[src/rtl/pid_term_calc.sv]
// PID term calculator: turns one (setpoint, measurement) sample into ik, pk, dk.
// One shared signed multiplier is sequenced through the P, I and D products.
module pid_term_calc #(
    parameter int N    = 23,
    parameter int FRAC = 10
) (
    input  logic                clk,
    input  logic                reset,
    input  logic                start,
    input  logic                clr_int,
    input  logic signed [N-1:0] r,
    input  logic signed [N-1:0] y,
    input  logic signed [N-1:0] kp,
    input  logic signed [N-1:0] ki,
    input  logic signed [N-1:0] kd,
    output logic signed [N-1:0] ik,
    output logic signed [N-1:0] pk,
    output logic signed [N-1:0] dk,
    output logic                busy,
    output logic                done
);

    localparam logic signed [N-1:0] MAXV = {1'b0, {(N-1){1'b1}}};
    localparam logic signed [N-1:0] MINV = {1'b1, {(N-1){1'b0}}};

    typedef enum logic [2:0] {
        IDLE, CALC, MUL_P, MUL_I, MUL_D, DONE
    } state_t;

    state_t state;

    logic signed [N-1:0] r_q, y_q, kp_q, ki_q, kd_q;
    logic signed [N-1:0] e, dy, p_int, i_acc, y_prev;
    logic                first;

    logic signed [N-1:0]   mul_a, mul_b, mul_sat;
    logic signed [2*N-1:0] prod;

    // Clamp an N+1 bit sum/difference into N bits.
    function automatic logic signed [N-1:0] sat_w(input logic signed [N:0] x);
        if (x[N] != x[N-1])
            sat_w = x[N] ? MINV : MAXV;
        else
            sat_w = x[N-1:0];
    endfunction

    // Rescale a full product by FRAC (floor) and clamp into N bits.
    function automatic logic signed [N-1:0] sat_p(input logic signed [2*N-1:0] p);
        logic signed [2*N-1:0] s;
        s = p >>> FRAC;
        if (&s[2*N-1:N-1] || ~|s[2*N-1:N-1])
            sat_p = s[N-1:0];
        else
            sat_p = s[2*N-1] ? MINV : MAXV;
    endfunction

    // Route the operands of the current product phase to the shared multiplier.
    always_comb begin
        mul_a = kp_q;
        mul_b = y_q;
        case (state)
            MUL_I: begin
                mul_a = ki_q;
                mul_b = e;
            end
            MUL_D: begin
                mul_a = kd_q;
                mul_b = dy;
            end
            default: begin
                mul_a = kp_q;
                mul_b = y_q;
            end
        endcase
    end

    assign prod    = {{N{mul_a[N-1]}}, mul_a} * {{N{mul_b[N-1]}}, mul_b};
    assign mul_sat = sat_p(prod);

    // Sequencer and datapath; the term set is loaded as one so it never mixes.
    always_ff @(posedge clk or negedge reset) begin
        if (!reset) begin
            state  <= IDLE;
            r_q    <= '0;
            y_q    <= '0;
            kp_q   <= '0;
            ki_q   <= '0;
            kd_q   <= '0;
            e      <= '0;
            dy     <= '0;
            p_int  <= '0;
            i_acc  <= '0;
            y_prev <= '0;
            first  <= 1'b1;
            ik     <= '0;
            pk     <= '0;
            dk     <= '0;
            busy   <= 1'b0;
            done   <= 1'b0;
        end else begin
            case (state)
                IDLE, DONE: begin
                    done <= 1'b0;
                    if (start) begin
                        r_q   <= r;
                        y_q   <= y;
                        kp_q  <= kp;
                        ki_q  <= ki;
                        kd_q  <= kd;
                        busy  <= 1'b1;
                        state <= CALC;
                    end else begin
                        busy  <= 1'b0;
                        state <= IDLE;
                    end
                end
                CALC: begin
                    e  <= sat_w({r_q[N-1], r_q} - {y_q[N-1], y_q});
                    dy <= first ? '0
                                : sat_w({y_q[N-1], y_q} - {y_prev[N-1], y_prev});
                    state <= MUL_P;
                end
                MUL_P: begin
                    p_int <= mul_sat;
                    state <= MUL_I;
                end
                MUL_I: begin
                    i_acc <= sat_w({i_acc[N-1], i_acc} + {mul_sat[N-1], mul_sat});
                    state <= MUL_D;
                end
                MUL_D: begin
                    ik     <= i_acc;
                    pk     <= p_int;
                    dk     <= mul_sat;
                    y_prev <= y_q;
                    first  <= 1'b0;
                    done   <= 1'b1;
                    state  <= DONE;
                end
                default: state <= IDLE;
            endcase
            if (clr_int)
                i_acc <= '0;
        end
    end

endmodule

[config.mk]
export PLATFORM = ihp-sg13g2
export DESIGN_NAME = pid_term_calc
export DESIGN_NICKNAME = d
export VERILOG_FILES = /design/src/rtl/pid_term_calc.sv
export SDC_FILE = /design/constraint.sdc
export NUM_CORES = 2
export LEC_CHECK = 0
export ABC_AREA = 0
export BUFFER_PORTS_ARGS = -buffer_cell sg13g2_buf_2
export CAP_MARGIN = 10
export CORE_ASPECT_RATIO = 0.6
export CORE_MARGIN = 30
export CORE_UTILIZATION = 60
export CTS_BUF_LIST = sg13g2_buf_8
export CTS_CLUSTER_SIZE = 4
export DETAILED_ROUTE_END_ITERATION = 8
export GPL_TIMING_DRIVEN = 0
export PLACE_DENSITY = 0.77
export RECOVER_POWER = 25
export SETUP_SLACK_MARGIN = 0.05
export SLEW_MARGIN = 20
export SYNTH_ARGS = -nofsm -noshare
export SYNTH_HDL_FRONTEND = slang
export SYNTH_SLANG_ARGS = --single-unit
[constraint.sdc]
create_clock -name clk -period 9.5 [get_ports clk]
set_input_delay 0 -clock clk [delete_from_list [all_inputs] [get_ports clk]]
set_output_delay 0 -clock clk [all_outputs]
set_load 0.02 [all_outputs]
## Word-level counts from Yosys, hierarchy flattened

Cells that the tools add are included.

| storage, ports and cells | value |
|---|---|
| output and inout port bits | 71 |
| memories kept | 0 |
| bits in latches | 0 |
| bits of input ports | 119 |
| RAM bits | 0 |
| flip-flop bits (word level) | 305 |
| ROM bits | 0 |
| word-level logic and storage cells | 55 |

| cells by class | value |
|---|---|
| bitwise logic cells | 0 |
| div/mod/pow operators | 0 |
| $add $sub $neg | 3 |
| shift-type cells | 0 |
| equality and inequality tests | 8 |
| multipliers | 1 |
| reduce and logical (&&, ||, !) cells | 9 |
| $lt $le $gt $ge | 0 |
| muxes and demuxes | 17 |

Operators by type and width:

| cell | count |
|---|---|
| $mux W23 | 11 |
| $pmux W23 S2 | 2 |
| $sub A23 B23 Y24 | 2 |
| $mul A23 B23 Y46 | 1 |
| $add A23 B23 Y24 | 1 |
| $pmux W3 S5 | 1 |
| $reduce_and A14 Y1 | 1 |
| $reduce_or A14 Y1 | 1 |
| $eq A3 B2 Y1 const B | 2 |
| $eq A3 B3 Y1 const B | 2 |
| $reduce_bool A2 Y1 | 2 |
| $eq A3 B1 Y1 const B | 1 |
| $logic_not A3 Y1 | 1 |
| $ne A1 B1 Y1 | 3 |
| $mux W1 | 2 |
| $pmux W1 S2 | 1 |
| $reduce_and A2 Y1 | 1 |
| $reduce_or A2 Y1 | 1 |
| $logic_not A1 Y1 | 1 |
| $logic_or A1 B1 Y1 | 1 |

## Logic depth before layout (Yosys ltp)

| logic depth | value |
|---|---|
| depth after elaboration | 12 |
| depth in mapped cells | 74 |
| depth with buffers taken out | 49 |

## Least setup slack after synthesis

OpenSTA, ideal clock, no wires.

| path | value |
|---|---|
| path type | reg2reg |
| start | register state[1] |
| end | register i_acc[15] |
| stages on the path, launching flop included | 71 |
| arrival | 7.454 ns |
| period minus slack after synthesis | 7.592 ns |
| path slack | 1.908 ns |
| setup time | 0.138 ns |
| data required time | 9.362 ns |
| path buffers | 21 |
| path through | dfrbpq_1 > buf_16 > nand2b_1 > buf_4 > buf_16 > buf_16 > buf_16 > a22oi_1 > and3_1 > buf_4 > buf_16 > buf_8 > buf_4 > nand4_1 > a21oi_1 > nand3_1 > a21oi_1 > xor2_1 > [35 not listed] > a221oi_1 > nand3b_1 > a221oi_1 > o21ai_1 > a21oi_2 > nor2_2 > o21ai_1 > a21oi_1 > o21ai_1 > nand3_1 > buf_4 > a21oi_2 > o21ai_1 > nand2_2 > buf_8 > buf_16 > nand2_2 > a221oi_1 |

| between the ends | value |
|---|---|
| cells in the longest elaborated chain, start to end | 12 |
| elaborated cells on any way between the ends | 18 |
| classes of those cells | add/sub: 1; mul: 1; eq/ne: 3; mux: 8; reduce/logical: 5 |

Ends and longest elaborated chain:

| element | line | source |
|---|---|---|
| from (decl) | 30 | `state_t state;` |
| from (signal assigned) | 83 | `state <= IDLE;` |
| from (signal assigned) | 111 | `state <= CALC;` |
| from (signal assigned) | 114 | `state <= IDLE;` |
| $eq A3 B3 Y1 / $eq A3 B2 Y1 (equally long branches) | 61, 101 |  |
| $pmux W23 S2 | 61 | `case (state)` |
| $mul A23 B23 Y46 | 77 | `assign prod = {{N{mul_a[N-1]}}, mul_a} * {{N{mul_b[N-1]}}, mul_b};` |
| $reduce_or A14 Y1 | 51 | `if (&s[2*N-1:N-1] \|\| ~\|s[2*N-1:N-1])` |
| $logic_not A1 Y1 | 51 |  |
| $logic_or A1 B1 Y1 | 51 |  |
| $mux W23 | 51 |  |
| $add A23 B23 Y24 | 128 | `i_acc <= sat_w({i_acc[N-1], i_acc} + {mul_sat[N-1], mul_sat});` |
| $mux W23 / $ne A1 B1 Y1 (equally long branches) | 42, 41 |  |
| $mux W23 | 41 | `if (x[N] != x[N-1])` |
| $mux W23 | 101 | `case (state)` |
| $mux W23 | 142 | `if (clr_int)` |
| to (signal assigned) | 128 |  |
| to (decl) | 33 | `logic signed [N-1:0] e, dy, p_int, i_acc, y_prev;` |

Several ways; a longest one is shown, not always the timed one. The select of a mux whose other input is x is not followed.
A chain may end at the register's enable or synchronous reset.

## Worst setup path in the final report

| path | value |
|---|---|
| start | register state[1] |
| end | register i_acc[4] |

The elaborated chain is that of the path after synthesis.

==> run metrics <==
chip width approximately 580 um; outcome finished, violations left; HP Class input port to flip-flop; footprint of the multi-input gates 0.0664 mm^2; RSZ-0062 raised after global routing true; Slew HR 59.3%; Main synth FF type dfrbpq_1; global route overflow 0; register area 0.0149 mm^2; CP Data Arrival Time ~11 ns; die area 0.213 mm^2; final slew viol count 0; mux cell area share after synthesis 2.97%; CTS tree done; Die Ht 369 um; Hold Crit Start start; std cell rows slightly above 80; sinks on the clock net 305; crit path launch type flip-flop; vias per cell 7.42; clk buf depth 3; cell area after synthesis ~0.096 mm^2; clk slew on worst S/H paths approximately 0.03 ns; xor and xnor area share after synthesis 15.6%; drt drc 0; CP max-delay cell a221oi_1; # nets final 9627; DRT iter0 DRCs 8339; share of layout cells above drive strength 1 16.1%; First-pass DRT Iterations 6; critical path's largest stage delay 0.26 ns; CP max FO 8; later-pin clock latency in the skew report 0.38 ns; Worst R2R Start state[1]; f_max roughly 97 MHz; FF-to-FF End i_acc[4]; synth warn 1; vias in the first global route 63700; Synth Net Count 8132; setup TNS -16.18 ns; final instance area 0.116 mm^2; largest area contributor in the synthesized netlist dfrbpq_1; PortBufs 188; Routed WL 386000 um; CP top delay family buffers and inverters; Post-Syn Instances 8013; GPL Wtd Cong approximately 0.73; area share of the largest cell type after synthesis 15.6%; fin crit share 108%; TritonCTS buffer count 94; Post-synth top cells o21ai_1, nand2_1, xnor2_1; register area share after synthesis 15.6%; Tmin final between 10 and 15 ns; Worst setup EP type flip-flop; Max-Cap Viols 0; htree depth 4; Fin. Hold Viols 0; core area roughly 0.16 mm^2; skew final between 0.02 and 0.025 ns; Total Routing Usage GR about 22%; Setup-failing EPs final 23; Fillers 7476; DRT antenna net count 0; final core utilization 73.2%; most frequent cell after synthesis o21ai_1; root buf cell buf_8; #FFs+latches synth 305; Worst Max-Slew Pin Slew 1.02 ns; Avg Cell Area, Syn 12.0 um^2; Crit Path Class flip-flop to flip-flop; vias post-DR 70600; main combinational cell family by area after synthesis simple AND/OR/NAND/NOR gates; worst hold path cell count 7; post-synthesis simple-gate area fraction 26.8%; worst path bufs/invs 54; area grow syn2layout 20.6%; compound-gate portion of the synthesized area 23.2%; largest net degree at the start of global routing 17; # IOs 190; R2R setup slack -0.78 ns; Worst R2R Path Depth 95; Final HPWL DP 306000 um; global-route wire length before repair ~520000 um; Required @ worst endpoint approximately 10 ns; Well Taps 0; top post-synthesis cells by area dfrbpq_1, xnor2_1, o21ai_1, nand2_1, a21oi_1; max-fanout violation count 1; failing checks max-fanout violations, negative setup slack; starting density of the core 60.7%; Top cell by count, worst path buf_1; initial antenna violation count 0; area post-placement 0.101 mm^2; worst setup margin -0.778 ns; synth unique cells 39; Avg WL per Cell 40.6 um; Worst Hold End y_q[15]
[stage by stage]
step           cells  worst slack, ns  hold WS (ns)
6_report        9512           -0.778         0.116
5_1_grt         9511            -1.12        0.0807
4_1_cts         9260           -0.184        0.0629
3_5_place_dp    8714            -3.69         0.167
3_3_place_gp    8201           -0.930         0.161
2_1_floorplan   8013             1.91        0.0956
[cells by family (layout without fill, tap and decap cells)]
family,Yosys count,count (layout)
multiplexers,157,157
AND/OR/NAND/NOR,2933,2933
flip-flops,305,305
AO/OA/AOI/OAI,2146,2146
XOR/XNOR,1026,1026
other,0,1
buffers and inverters,1446,2944
[what timing repair did]
item / in CTS / in global routing
setup buffers: 338 / 275
gates resized for setup: 691 / 343
hold endpoints to repair: 120 / 0
setup endpoints to repair: 69 / 23
pin swaps: 251 / 340
hold buffers: 116 / 0
[final cells by class]
class / count / area share [%]
flip-flops and latches: 305 / 12.9
inverters: 205 / 0.972
multi-input cells: 6262 / 57.5
repair buffers: 1411 / 13.9
plain buffers: 1229 / 12.8
clock inverters: 2 / 0.0110
diodes: 1 / 0.00471
clock buffers: 97 / 1.98
[how the worst max path moves through the flow]
stage	endpoint	startpoint	slack, ns	depth (start not counted)
global placement	i_acc[8]	state[0]	-0.93	67
detailed placement	i_acc[9]	state[0]	-3.69	78
floorplan	i_acc[15]	state[1]	1.91	70
finish	i_acc[4]	state[1]	-0.78	95
CTS	i_acc[16]	state[0]	-0.18	83
global route	i_acc[9]	state[1]	-1.12	101
[state kept, by name, summed over array words and instances, names as in the netlist, 3 cells and up]
name    cells
kd_q       23
y_q        23
kp_q       23
y_prev     23
e          23
dk         23
i_acc      23
state       3
pk         23
r_q        23
dy         23
p_int      23
ki_q       23
ik         23
[tightest hold or removal path, delay by kind of cell]
family	cells	cell delay, ns
AOI/OAI and AO/OA	1	0.04
buffers and inverters	4	0.32
and+or+nand+nor	2	0.10
[per-layer routing]
metal | up-vias | track usage (%) | wire [um]
Metal5 | - | 7.64 | 45500
Metal4 | 1901 | 4.03 | 50200
Metal3 | 7081 | 36.5 | 162000
Metal2 | 31100 | 39.5 | 129000
Metal1 | 30500 | - | -
[cell usage in the layout, fill, tap and decap left out, types with 18 or more instances in the layout]
cell type and n:
a21o_1 168, a21oi_1 493, a21oi_2 56, a221oi_1 294, a22oi_1 296, and2_1 155
and3_1 93, buf_1 1282, buf_16 60, buf_2 612, buf_4 238, buf_8 429
dfrbpq_1 303, dlygate4sd3_1 116, inv_1 204, mux2_1 157, nand2_1 786, nand2_2 50
nand2b_1 153, nand3_1 251, nand3b_1 40, nand4_1 177, nor2_1 583, nor2_2 29
nor2b_1 108, nor3_1 152, nor4_1 23, nor4_2 18, o21ai_1 837, or2_1 128
or3_1 124, xnor2_1 777, xor2_1 249
Power is left out: the tool's default activity adds up to more than one toggle a clock period on the data nets, which glitch-free logic cannot reach.
